$ cat config.mk
export PLATFORM = ihp-sg13g2
export DESIGN_NAME = step_command_planner
export DESIGN_NICKNAME = d
export VERILOG_FILES = /design/src/rtl/motor_pkg.sv /design/src/rtl/axis_delta_calc.sv /design/src/rtl/step_command_planner.sv
export SDC_FILE = /design/constraint.sdc
export NUM_CORES = 1
export LEC_CHECK = 0
export BUFFER_PORTS_ARGS = -buffer_cell sg13g2_buf_2
export CAP_MARGIN = 20
export CORE_MARGIN = 20
export CORE_UTILIZATION = 43
export CTS_BUF_LIST = sg13g2_buf_8 sg13g2_buf_16
export DETAILED_ROUTE_END_ITERATION = 7
export GPL_TIMING_DRIVEN = 0
export SYNTH_ARGS = -nofsm -noshare
export SYNTH_HDL_FRONTEND = slang
export SYNTH_HIERARCHICAL = 1
export SYNTH_SLANG_ARGS = --single-unit
$ cat constraint.sdc
create_clock -name clock -period 3 [get_ports clock]
set_clock_uncertainty 0.2 [all_clocks]
set_input_delay 0.6 -clock clock [delete_from_list [all_inputs] [get_ports clock]]
set_output_delay 0.6 -clock clock [all_outputs]
set_load 0.005 [all_outputs]
$ cat src/rtl/motor_pkg.sv
// Shared types and constants for the three-axis step planner and its
// per-axis delta calculator.
package motor_pkg;

   typedef enum logic [2:0] {
      IDLE,
      CALC,
      PULSE,
      WAIT_BUSY,
      WAIT_DONE
   } state_t;

   localparam int STEP_W  = 16;
   localparam int DIR_BIT = STEP_W - 1;

endpackage

$ cat src/rtl/axis_delta_calc.sv
// One axis of the move computation: clamps (target - pos) to +/-MAX_STEP
// and reports whether the clamp engaged.
module axis_delta_calc
   import motor_pkg::*;
#(
   parameter int MAX_STEP = 4000
) (
   input  logic signed [STEP_W-1:0] target,
   input  logic signed [STEP_W-1:0] pos,
   output logic signed [STEP_W-1:0] delta,
   output logic                     sat,
   output logic signed [STEP_W-1:0] next_pos
);

   localparam logic signed [STEP_W:0] LIM     = (STEP_W+1)'(MAX_STEP);
   localparam logic signed [STEP_W:0] NEG_LIM = -LIM;

   logic signed [STEP_W:0] diff;

   // One extra bit so opposite-signed endpoints cannot overflow the difference.
   always_comb begin
      diff  = {target[DIR_BIT], target} - {pos[DIR_BIT], pos};
      sat   = 1'b0;
      delta = diff[STEP_W-1:0];
      if (diff > LIM) begin
         delta = LIM[STEP_W-1:0];
         sat   = 1'b1;
      end else if (diff < NEG_LIM) begin
         delta = NEG_LIM[STEP_W-1:0];
         sat   = 1'b1;
      end
      next_pos = pos + delta;
   end

endmodule

$ cat src/rtl/step_command_planner.sv
// Three-axis step command planner: turns absolute targets into saturated
// per-move deltas and handshakes each move with the motor driver.
// Optional soft position limits: define STEP_PLANNER_SOFT_LIMIT_EN.
module step_command_planner
   import motor_pkg::*;
#(
   parameter int MAX_STEP     = 4000,
   parameter int PULSE_CYCLES = 4,
   parameter int BUSY_TIMEOUT = 1024,
   parameter int POS_MIN      = -20000,
   parameter int POS_MAX      = 20000
) (
   input  logic              clock,
   input  logic              reset,
   input  logic              target_valid,
   input  logic [STEP_W-1:0] m1_target,
   input  logic [STEP_W-1:0] m2_target,
   input  logic [STEP_W-1:0] m3_target,
   input  logic              zero_pos,
   input  logic              driver_ready,
   output logic [STEP_W-1:0] m1_steps,
   output logic [STEP_W-1:0] m2_steps,
   output logic [STEP_W-1:0] m3_steps,
   output logic              drive_signal_out,
   output logic [STEP_W-1:0] m1_pos,
   output logic [STEP_W-1:0] m2_pos,
   output logic [STEP_W-1:0] m3_pos,
   output logic              busy,
   output logic              target_dropped,
   output logic              fault
);

   localparam int NUM_AXES = 3;
   localparam int CNT_W    = $clog2(BUSY_TIMEOUT + PULSE_CYCLES) + 2;

   if (MAX_STEP < 1 || MAX_STEP > 16383 || POS_MIN > POS_MAX) begin : g_param_err
      $error("step_command_planner: bad MAX_STEP or position limits");
   end

   state_t                            state, state_nxt;
   logic                              rdy_meta, rdy_s;
   logic                              pending, any_move, any_sat, timeout;
   logic [CNT_W-1:0]                  cnt;
   logic [NUM_AXES-1:0][STEP_W-1:0]   tgt_in, tgt_cap, hold, pos, steps, delta, pos_nxt;
   logic [NUM_AXES-1:0]               sat;

   assign tgt_in = {m3_target, m2_target, m1_target};

`ifdef STEP_PLANNER_SOFT_LIMIT_EN
   always_comb begin
      tgt_cap = tgt_in;
      for (int i = 0; i < NUM_AXES; i++) begin
         if ($signed(tgt_in[i]) < POS_MIN)
            tgt_cap[i] = STEP_W'(POS_MIN);
         else if ($signed(tgt_in[i]) > POS_MAX)
            tgt_cap[i] = STEP_W'(POS_MAX);
      end
   end
`else
   assign tgt_cap = tgt_in;
`endif

   for (genvar i = 0; i < NUM_AXES; i++) begin : g_axis
      axis_delta_calc #(.MAX_STEP(MAX_STEP)) u_calc (
         .target   (hold[i]),
         .pos      (pos[i]),
         .delta    (delta[i]),
         .sat      (sat[i]),
         .next_pos (pos_nxt[i])
      );
   end

   always_comb begin
      state_nxt = state;
      any_move  = |delta;
      any_sat   = |sat;
      timeout   = (state == WAIT_BUSY) && rdy_s && (cnt == CNT_W'(BUSY_TIMEOUT - 1));
      case (state)
         // A target arriving this cycle lands in hold at the same edge, so CALC sees it.
         IDLE:      if (!zero_pos && (pending || target_valid) && rdy_s) state_nxt = CALC;
         CALC:      state_nxt = any_move ? PULSE : IDLE;
         PULSE:     if (cnt == CNT_W'(PULSE_CYCLES - 1)) state_nxt = WAIT_BUSY;
         WAIT_BUSY: if (!rdy_s) state_nxt = WAIT_DONE;
                    else if (timeout) state_nxt = IDLE;
         WAIT_DONE: if (rdy_s) state_nxt = IDLE;
         default:   state_nxt = IDLE;
      endcase
   end

   always_ff @(posedge clock) begin
      if (reset) begin
         state          <= IDLE;
         rdy_meta       <= 1'b0;
         rdy_s          <= 1'b0;
         pending        <= 1'b0;
         cnt            <= '0;
         hold           <= '0;
         pos            <= '0;
         steps          <= '0;
         target_dropped <= 1'b0;
         fault          <= 1'b0;
      end else begin
         state          <= state_nxt;
         rdy_meta       <= driver_ready;
         rdy_s          <= rdy_meta;
         cnt            <= (state_nxt != state) ? '0 : cnt + 1'b1;
         target_dropped <= target_valid && pending && (state != CALC);
         if (target_valid)
            hold <= tgt_cap;
         // Saturated moves keep the target pending so the remainder follows.
         if (target_valid)
            pending <= 1'b1;
         else if (state == CALC)
            pending <= any_sat;
         if (state == IDLE && zero_pos)
            pos <= '0;
         if (state == CALC) begin
            steps <= delta;
            pos   <= pos_nxt;
         end
         if (timeout)
            fault <= 1'b1;
      end
   end

   assign {m3_steps, m2_steps, m1_steps} = steps;
   assign {m3_pos, m2_pos, m1_pos}       = pos;
   assign drive_signal_out               = (state == PULSE);
   assign busy                           = (state != IDLE);

endmodule

Word-level counts from Yosys, hierarchy flattened
Cells that the tools add are included.

word-level totals
  flip-flop bits (word level) = 165
  input bits = 53
  output and inout bits = 100
  word-level logic and storage cells = 76

cells by class
  add/subtract/negate cells = 7
  $lt $le $gt $ge = 6
  equality and inequality tests = 8
  mux-type cells = 23
  reduce and logical (&&, ||, !) cells = 16

operator list
  kind                   count
  $mux 16                6
  $mux 48                2
  $gt 17x13->1 const B   3
  $lt 17x13->1 const B   3
  $sub 16x16->17         3
  $add 16x16->16         3
  $reduce_or 48->1       1
  $mux 3                 5
  $pmux 3 s5             1
  $add 13x1->13 const B  1
  $eq 13x10->1 const B   1
  $eq 13x2->1 const B    1
  $mux 1                 8
  $logic_and 1x1->1      7
  $eq 3x2->1 const B     2
  $reduce_bool 2->1      2
  $eq 3x1->1 const B     1
  $eq 3x3->1 const B     1
  $logic_not 3->1        1
  $ne 3x1->1 const B     1
  $ne 3x3->1             1
  $reduce_bool 3->1      1
  $reduce_or 3->1        1
  $mux 2                 1
  other kinds (3)        3

Depth between registers and ports, before layout
Gate-level depths: netlist (run 1).

  depth after elaboration = 9
  depth in mapped cells = 27
  gate-level depth less buffers = 22

Modules after synthesis
The synthesis (run 1) kept the hierarchy.

modules (own cells, without submodules)
  module                instances  cells each  area an instance (sq um)  seq. area each (sq um)
  step_command_planner  1          709         12,967.4                  8,083.2
  axis_delta_calc       3          427         4,259.7                   0.0

Worst setup path after synthesis (run 1)
Ideal clock, no wire load.

  path kind = register -> register
  start = register hold[32] in the netlist's numbering
  end = register pos (netlist bit m3_pos[13])
  setup time = 122 ps
  data arrival time = 2,922 ps
  data required time = 2,678 ps
  slack = -244 ps
  stages on the path, launching flop included = 28
  path buffers = 5
  period minus slack after synthesis = 3,244 ps
  cells stage by stage = dfrbpq_1 > nand2b_1 > buf_2 > a221oi_1 > or4_1 > buf_2 > a22oi_1 > buf_2 > nand2_1 > a221oi_1 > or2_1 > buf_8 > inv_4 > nor4_1 > nand2_1 > o21ai_1 > buf_8 > inv_8 > mux2_1 > a22oi_1 > a21oi_2 > a22oi_1 > nand4_1 > a21o_1 > mux2_1 > xnor2_1 > a22oi_1 > nor2_1

RTL lines
  what                    line                         source
  start, declared         step_command_planner.sv:44   logic [NUM_AXES-1:0][STEP_W-1:0] tgt_in, tgt_cap, hold, pos, steps, delta, pos_nxt;
  start signal, assigned  step_command_planner.sv:109  hold <= tgt_cap;
  end signal, assigned    step_command_planner.sv:119  pos <= pos_nxt;
  end, declared           step_command_planner.sv:44

==> metrics, run 1 <==
Die ar. ~0.08 mm²; vias in the first global route 16.2k; Placed Instances 2391; clock-pin slew of the registers on the worst-case setup and hold paths 30 ps; largest family of logic cells by synthesized area simple AND/OR/NAND/NOR gates; Max Fanout on Critical Path 8; post-route setup TNS -20050 ps; WHS 65.4 ps; Max Slew Vio Count 0; number of I/O pins 153; Top Family by Delay on Critical Path simple AND/OR/NAND/NOR gates; max-fanout violation count 1; DR WL Metal4 5480 µm; mapped cell area 0.0257 mm²; static leakage 1730 nW; Least-Margin Pin Slew 343 ps; Hold Path Class flip-flop to flip-flop; Levels on crit path 25; most common cell in the netlist nand2_1; Congestion Overflow GR 0; Core ar. 0.0591 mm²; total power 7.05 mW; TritonCTS clock tree built; Max rail drop VDD about 6600 µV; Hold Fails Final Rpt 0; first-pass GRT wire length between 100000 and 150000 µm; final RePlAce weighted congestion between 0.5 and 0.6; area delta synth->final 33.9%; mux share of post-synthesis cell area 1.27%; post-synthesis compound-gate area fraction 18.4%; largest net degree at the start of global routing 17; CTS root buf buf_8; Post-Syn Instances slightly below 2k; syn_area_per_cell 12.9 µm²; Synth Flop Type dfrbpq_1; CTS Hold Bufs 0; Distinct cells, synth 39; min cycle time layout 3700 ps; CTS Buf Count 49; post-route DRC violation count 0; antenna viol nets, final 0; Iteration-0 DRC Markers 1371; Final nets ~2.8k; wl on Metal2 36900 µm; clk buf depth 3; CP Capture Type flip-flop; simple-gate portion of the synthesized area between 30% and 40%; row count 64; final critical-path share of the clock period 123%; Startpoint Class flip-flop; flops & latches, synth roughly 170; die height 285 µm; Die X 285 µm; critical path type flip-flop to flip-flop; status finished with violations; WP data arrival between 3000 and 4000 ps; dpl ws -1600 ps; H-tree depth 5; Initial Util 43.6%; Synth top cells by count nand2_1 (337), nor2_1 (174), dfrbpq_1 (165); Seq/Total Area, Yosys 31.4%; FMAX 270 MHz; vias post-DR 17.2k; XOR/XNOR share of the synthesized area slightly below 7%; Final setup viols 41; number of I/O port buffers 150; Worst-Skew Late Latency 390 ps; first-pass iteration count of the detailed router 5; worst setup margin -704 ps; slowest CP cell nand4_1; GRT Total Usage 11.8%; ant diodes 0; WL final 75700 µm; # Taps 0; share of layout cells above drive strength 1 between 20 and 25%; initial antenna violation count 0; Finished Core Util around 58%; R2R cell count 25; biggest area consumer among synthesized cells dfrbpq_1; number of max-cap violations 0; CP most frequent cell o21ai_1; Finished Layout Cells 2781; WP buf/inv 10; DR WL/cell 27.2 µm; hold depth 1; violated checks max-fanout violations, negative setup slack; DR vias/cell between 6 and 7; worst rel slew slack 86.3%; WP data required 3050 ps; RSZ-0062 raised after global routing yes; total power per unit cell area between 200 and 250 mW/mm²; Metal3 Wirelength 33100 µm; ranking of synthesized cells by area dfrbpq_1 (31%), nand2_1 (9.5%), a21oi_1 (5.6%), o21ai_1 (5.0%), nor2_1 (4.9%); max incr delay on CP 280 ps; Clock Sinks 165; detailed-placement wirelength estimate ~56000 µm; Yosys warnings 6; post-synth top area share 31.4%; Design Area, Final around 0.034 mm²; Placement Cell Area 0.0290 mm²
-- cell usage in the layout, fill, tap and decap left out, types with 12 or more instances in the layout --
cell / synthesis / layout
a21o_1: 21 / 18
a21oi_2: 6 / 18
buf_4: 8 / 21
nor4_2: 16 / 31
or2_1: 26 / 26
or3_1: 29 / 29
mux2_1: 18 / 18
or4_1: 17 / 17
o21ai_1: 142 / 142
buf_16: 3 / 26
nor2b_1: 28 / 26
buf_1: 109 / 430
nand3_1: 58 / 58
inv_2: 0 / 13
dfrbpq_2: 0 / 41
nor3_2: 17 / 34
and3_1: 12 / 12
nor3_1: 62 / 45
nand2_1: 337 / 328
nand2b_1: 61 / 50
dfrbpq_1: 165 / 124
buf_2: 41 / 234
tiehi: 1 / 165
a221oi_1: 46 / 46
nor2_1: 174 / 162
a21oi_1: 158 / 146
nand3b_1: 12 / 12
xnor2_1: 85 / 85
inv_1: 85 / 83
xor2_1: 38 / 38
nand4_1: 23 / 23
a22oi_1: 92 / 92
nor2_2: 3 / 15
and2_1: 33 / 29
buf_8: 15 / 81
-- final timing paths --
path                 start     end  slack, ps
setup / recovery   hold[8]  cnt[0]       -700
hold / removal    rdy_meta   rdy_s         70
setup reg to reg   hold[8]  cnt[0]       -700
hold reg to reg   rdy_meta   rdy_s         70
-- report_power, final --
group	switching [mW]	total (mW)	internal [mW]
clock	0.797	2.39	1.60
sequential	0.0403	3.08	3.04
combinational	0.858	1.57	0.713
total	1.69	7.05	5.35
-- cell type report --
| type | count | area [µm²] |
|---|---|---|
| plain buffers | 144 | 1610 |
| tie cells | 165 | 1200 |
| clock buffers | 49 | 1500 |
| multi-input cells | 1557 | 15900 |
| flip-flops and latches | 165 | 8160 |
| inverters | 91 | 588 |
| fillers | 3368 | 24600 |
| repair buffers | 599 | 5530 |
| clock inverters | 11 | 59.9 |
-- metal layers --
metal / GRT usage (%) / share of wire [%] / vias up
Metal1: - / - / 8384
Metal2: 28.8 / 49 / 7934
Metal3: 19.0 / 44 / 834
Metal4: 0.594 / 7.2 / 18
Metal5: 0.0510 / 0.28 / -
-- cells by family (layout without fill, tap and decap cells) --
kind of cell | Yosys count | after routing
and+or+nand+nor | 951 | 951
buffers and inverters | 267 | 894
xor gates and xnor gates | 123 | 123
AOI/OAI and AO/OA | 465 | 465
other | 1 | 165
DFF | 165 | 165
muxes | 18 | 18
-- state kept, by name, indices dropped and copies added (netlist names), 3 cells and up --
name,flops
hold,48
m1_pos,16
m1_steps,16
m2_pos,16
m2_steps,16
m3_pos,16
m3_steps,16
cnt,13
state,3
-- what timing repair did --
| action | 4_1_cts | 5_1_grt |
|---|---|---|
| setup buffers | 298 | 119 |
| resized for setup | 221 | 99 |
| pin swaps | 156 | 139 |
| endpoints found under the setup margin | 93 | 61 |
No activity file was read; power rests on OpenSTA's default activity.
==> run 2: changes to the inputs <==
--- a/config.mk
+++ b/config.mk
@@ -5,7 +5,7 @@
 export SDC_FILE = /design/constraint.sdc
 export NUM_CORES = 1
 export LEC_CHECK = 0
-export BUFFER_PORTS_ARGS = -buffer_cell sg13g2_buf_2
+export BUFFER_PORTS_ARGS = -buffer_cell sg13g2_buf_1
 export CAP_MARGIN = 20
 export CORE_MARGIN = 20
 export CORE_UTILIZATION = 43
==> metrics, run 2 (synthesis gave the netlist of run 1 again) <==
status finished with violations; violated checks max-fanout violations, negative setup slack; Max Slew Vio Count 0 (unchanged); Clk pwr share 34.2% (+0.3 points); Hold Fails Final Rpt 0 (unchanged); worst r2r src hold[16]; FMAX 272 MHz (+0.80%); Clock Sinks 165 (unchanged); slowest CP cell nand4_1; Placed Instances 2391 (unchanged); CP most frequent cell buf_8; row count 64 (unchanged); CTS Hold Bufs 0 (unchanged); WP data arrival 3720 ps (-30 ps); clk buf depth 3 (unchanged); DR WL/cell 26.9 µm (-1.3%); area delta synth->final 31.9%; share of layout cells above drive strength 1 14.8% (-5.2 points); Psw 1.68 mW (-0.82%); Sw Share 24.1% (+0.024 points); number of I/O port buffers 150 (unchanged); Worst-Skew Late Latency 390 ps (about the same); vias in the first global route 15.8k (-2.2%); # Taps 0 (unchanged); dpl ws -1580 ps (+23.8 ps); Final nets 2809 (-0.57%); TritonCTS clock tree built; Sequential Power Share 44.1% (+0.3 points); max-fanout violation count 1 (unchanged); Int Pwr 5.30 mW (-0.95%); CP Capture Type flip-flop; Core ar. 0.0591 mm² (unchanged); post-route DRC violation count 0 (unchanged); min cycle time layout 3670 ps (-29.6 ps); Startpoint Class flip-flop; Least-Margin Pin Slew 353 ps (+9.56 ps); hold path start rdy_meta; Congestion Overflow GR 0 (unchanged); Hold Path Class flip-flop to flip-flop; Die ar. 0.0811 mm² (unchanged); Metal4 Use GR 0.690% (+0.096 points); Die X 285 µm (unchanged); DR vias/cell 6.13 (-0.67%); Finished Layout Cells 2763 (-0.65%); worst setup margin -675 ps (+29.6 ps); antenna viol nets, final 0 (unchanged); global route hottest layer Metal2; number of I/O pins 153 (unchanged); WP data required 3050 ps (about the same); clock-pin slew of the registers on the worst-case setup and hold paths 30 ps (about the same); Iteration-0 DRC Markers 1356 (-1.1%); H-tree depth 5 (unchanged); first-pass GRT wire length 109000 µm (-2.7%); vias post-DR 16.9k (-1.3%); GRT Total Usage 11.5% (-0.33 points); combinational share of power 21.6% (-0.7 points); commonest non-fill, non-tap cell in the layout buf_1; Metal3 Wirelength 32600 µm (-1.4%); die height 285 µm (unchanged); worst rel slew slack 85.9% (-0.38 points); Initial Util 43.6% (unchanged); max reg flops 48 (unchanged); wl on Metal2 36400 µm (-1.4%); total power per unit cell area 206 mW/mm² (+0.61%); max incr delay on CP 270 ps (about the same); DR WL Metal4 5040 µm (-8.1%); first-pass iteration count of the detailed router 5 (unchanged); final RePlAce weighted congestion 0.528 (-0.26%); largest net degree at the start of global routing 17 (unchanged); initial antenna violation count 0 (unchanged); WP buf/inv 11 (+1); Top Family by Delay on Critical Path simple AND/OR/NAND/NOR gates; CTS root buf buf_8; Max Fanout on Critical Path 8 (unchanged); fill count 3421 (+1.6%); CTS Buf Count 49 (unchanged); static leakage 1740 nW (+0.60%); Final setup viols 41 (unchanged); RSZ-0062 raised after global routing yes; Finished Core Util 57.5% (-0.88 points); critical path type flip-flop to flip-flop; WL final 74200 µm (-1.9%); detailed-placement wirelength estimate 55600 µm (-0.43%); total power 6.98 mW (-0.92%); Metal3 Usage GRT 18.4% (-0.59 points); ant diodes 0 (unchanged); number of max-cap violations 0 (unchanged); final critical-path share of the clock period 122% (-0.99 points); Max rail drop VDD 5490 µV (-17%); Crit. Startpoint hold[16]; commonest non-fill, non-tap cells in the layout buf_1 (562), nand2_1 (326), nor2_1 (168); grt Metal2 use 27.9% (-0.82 points); Biggest register hold
## run 2: worst reg2reg max path: cells and delay by family (launching register included)
family,cells,stage delay [ps]
compound gates,6,830
simple gates,9,1330
buf+inv,11,970
flops,1,180
## run 2: routing by layer
metal   vias to the layer above  part of all wire (%)
Metal5                        -                  0.23
Metal4                        9                   6.8
Metal3                      769                    44
Metal2                     7811                    49
Metal1                     8355                     -
## run 2: power groups by stage
stage / Sequential, mW / Combinational, mW / Clock [mW]
2_1_floorplan: 3.09 / 0.853 / 0
3_3_place_gp: 3.10 / 1.12 / 0
3_5_place_dp: 3.10 / 1.16 / 0
4_1_cts: 3.08 / 1.36 / 2.41
5_1_grt: 3.09 / 1.64 / 2.52
6_report: 3.08 / 1.51 / 2.39
## run 2: cell type report
| class | instances | area, µm² | area share (%) |
|---|---|---|---|
| multi-input cells | 1557 | 15900 | 46.7 |
| flip-flops and latches | 165 | 8150 | 24.0 |
| repair buffers | 581 | 5000 | 14.7 |
| plain buffers | 146 | 1580 | 4.65 |
| clock buffers | 49 | 1500 | 4.43 |
| tie cells | 165 | 1200 | 3.53 |
| inverters | 91 | 611 | 1.80 |
| clock inverters | 9 | 49.0 | 0.144 |
## run 2: metrics by stage
step / instance area [µm²] / hold slack (ps) / TNS (ps)
2_1_floorplan: 27000 / 46.4 / -976
3_3_place_gp: 28100 / 60.1 / -30190
3_5_place_dp: 28800 / 58.1 / -55260
4_1_cts: 32800 / 72.3 / -17370
5_1_grt: 34000 / 80.3 / -29730
6_report: 34000 / 68.6 / -20300
## run 2: final timing paths
| kind | endpoint | slack, ps | depth (start not counted) |
|---|---|---|---|
| setup reg to reg | cnt[0] | -670 | 26 |
| hold / removal | rdy_s | 70 | 1 |
| hold reg to reg | rdy_s | 70 | 1 |
| setup / recovery | cnt[0] | -670 | 26 |
## run 2: timing repair
action | 4_1_cts | 5_1_grt
resized for setup | 183 | 126
endpoints found under the setup margin | 92 | 54
gates cloned | 0 | 0
pin swaps | 125 | 144
setup buffers | 261 | 138
==> run 3: changes to the inputs <==
--- a/config.mk
+++ b/config.mk
@@ -7,11 +7,14 @@
 export LEC_CHECK = 0
 export BUFFER_PORTS_ARGS = -buffer_cell sg13g2_buf_1
 export CAP_MARGIN = 20
+export CELL_PAD_IN_SITES_DETAIL_PLACEMENT = 1
+export CELL_PAD_IN_SITES_GLOBAL_PLACEMENT = 2
 export CORE_MARGIN = 20
-export CORE_UTILIZATION = 43
+export CORE_UTILIZATION = 25
 export CTS_BUF_LIST = sg13g2_buf_8 sg13g2_buf_16
 export DETAILED_ROUTE_END_ITERATION = 7
 export GPL_TIMING_DRIVEN = 0
+export PLACE_DENSITY_LB_ADDON = 0.1
 export SYNTH_ARGS = -nofsm -noshare
 export SYNTH_HDL_FRONTEND = slang
 export SYNTH_HIERARCHICAL = 1
==> constraint.sdc (replaced) <==
create_clock -name clock -period 4.8 [get_ports clock]
set_clock_uncertainty 0.2 [all_clocks]
set_input_delay 0.96 -clock clock [delete_from_list [all_inputs] [get_ports clock]]
set_output_delay 0.96 -clock clock [all_outputs]
set_load 0.005 [all_outputs]
==> metrics, run 3 (synthesis gave the netlist of run 1 again) <==
Max rail drop VDD 4770 µV (-13%); vias in the first global route 16.2k (+2.2%); initial antenna violation count 0 (unchanged); area delta synth->final 20.8%; Die X 361 µm (+27%); max reg flops 48 (unchanged); Placed Instances 2391 (unchanged); Finished Core Util 30.6% (-27 points); slowest CP cell dfrbpq_1; DR vias/cell 6.05 (-1.4%); first-pass GRT wire length 125000 µm (+15%); RSZ-0062 raised after global routing no; commonest non-fill, non-tap cell in the layout buf_1; max incr delay on CP 240 ps (-30 ps); violated checks max-fanout violations; Hold Path Class flip-flop to flip-flop; Int Pwr 3.67 mW (-31%); number of I/O pins 153 (unchanged); Metal3 Usage GRT 15.6% (-2.8 points); Sw Share 23.3% (-0.80 points); CTS Buf Count 49 (unchanged); Max Fanout on Critical Path 8 (unchanged); total power per unit cell area 154 mW/mm² (-25%); combinational share of power 16.2% (-5.4 points); grt Metal2 use 18.6% (-9.4 points); detailed-placement wirelength estimate 71100 µm (+28%); min cycle time layout 4460 ps (+784 ps); clk buf depth 3 (unchanged); worst rel slew slack 80.9% (-5.0 points); WP data arrival 4440 ps (+720 ps); commonest non-fill, non-tap cells in the layout buf_1 (348), nand2_1 (337), nor2_1 (174); number of I/O port buffers 150 (unchanged); WP data required 4780 ps (+1730 ps); CTS Hold Bufs 0 (unchanged); static leakage 4340 nW (+150%); max-fanout violation count 1 (unchanged); Congestion Overflow GR 0 (unchanged); TritonCTS clock tree built; share of layout cells above drive strength 1 7.67% (-7.1 points); Initial Util 25.3% (-18 points); Biggest register hold; worst setup margin 341 ps (+1020 ps); number of max-cap violations 0 (unchanged); final RePlAce weighted congestion 0.545 (+3.3%); Core ar. 0.102 mm² (+72%); WP buf/inv 14 (+3); clock-pin slew of the registers on the worst-case setup and hold paths 20 ps (about the same); Worst-Skew Late Latency 320 ps (-70 ps); Least-Margin Pin Slew 478 ps (+125 ps); post-route DRC violation count 0 (unchanged); Clock Sinks 165 (unchanged); Clk pwr share 43.6% (+9.4 points); Final setup viols 0 (-100%); Final nets 2513 (-11%); GRT Total Usage 8.50% (-3.0 points); FMAX 224 MHz (-18%); Startpoint Class flip-flop; dpl ws -298 ps (+1280 ps); Metal4 Use GR 0% (-0.69 points); WL final 85300 µm (+15%); Finished Layout Cells 2463 (-11%); global route hottest layer Metal2; row count 84 (+31%); Reg2Reg Setup Slack 340 ps (+1020 ps); Hold Fails Final Rpt 0 (unchanged); Max Slew Vio Count 0 (unchanged); Psw 1.11 mW (-34%); vias post-DR 14.9k (-12%); critical path type flip-flop to flip-flop; final critical-path share of the clock period 92.9% (-30 points); first-pass iteration count of the detailed router 4 (-1); die height 361 µm (+27%); ant diodes 0 (unchanged); Iteration-0 DRC Markers 606 (-55%); Die ar. 0.130 mm² (+61%); total power 4.78 mW (-31%); Top Family by Delay on Critical Path buffers and inverters; CP Capture Type flip-flop; antenna viol nets, final 0 (unchanged); CTS root buf buf_16; DR WL/cell 34.6 µm (+29%); largest net degree at the start of global routing 17 (unchanged); Sequential Power Share 40.2% (-3.9 points); H-tree depth 5 (unchanged); WHS 66.0 ps (-2.62 ps); # Taps 0 (unchanged); status finished with violations; CP most frequent cell buf_1
==> run 3: cell count changes in the layout (fill, tap and decap cells not counted), sizes merged <==
| cell | before | now |
|---|---|---|
| buf | 776 | 480 |
| inv | 100 | 96 |
==> run 3: metrics by stage <==
stage               cell area (µm²)  setup TNS, ps
floorplan                     26900              0
global placement              28000              0
detailed placement            28700          -2420
CTS                           31000              0
global route                  31100              0
finish                        31100              0
==> run 3: final timing paths <==
kind         startpoint     end  depth (start not counted)
max           m3_pos[9]  cnt[4]                         30
min            rdy_meta   rdy_s                          1
max reg2reg   m3_pos[9]  cnt[4]                         30
min reg2reg    rdy_meta   rdy_s                          1
==> run 3: worst reg2reg max path: cells and delay by family (launching register included) <==
kind            cells  stage delay (ps)
compound gates      4              430
xor+xnor            1              150
buf+inv            14             1710
flops               1              240
simple gates       11             1620
==> run 3: power groups by stage <==
stage          sequential, mW  combinational, mW  clock [mW]
2_1_floorplan            1.93              0.529           0
3_3_place_gp             1.94              0.738           0
3_5_place_dp             1.94              0.768           0
4_1_cts                  1.92              0.777        2.11
5_1_grt                  1.93              0.869        2.18
6_report                 1.92              0.777        2.08
==> run 3: layout make-up <==
cell class,instances,area (µm²)
multi-input cells,1557,15400
repair buffers,255,1900
clock inverters,5,27.2
inverters,91,550
tie cells,165,1200
plain buffers,176,1770
flip-flops and latches,165,8080
clock buffers,49,2220
fillers,7688,70700
==> run 3: layer usage <==
| layer | wire, µm | vias up |
|---|---|---|
| Metal5 | 4 | - |
| Metal4 | 854 | 2 |
| Metal3 | 43400 | 152 |
| Metal2 | 41100 | 6994 |
| Metal1 | - | 7750 |
==> run 3: timing repair <==
action,in CTS,in global routing
pin swaps,5,6
setup buffers,5,13
resized for setup,3,9
endpoints found under the setup margin,10,14
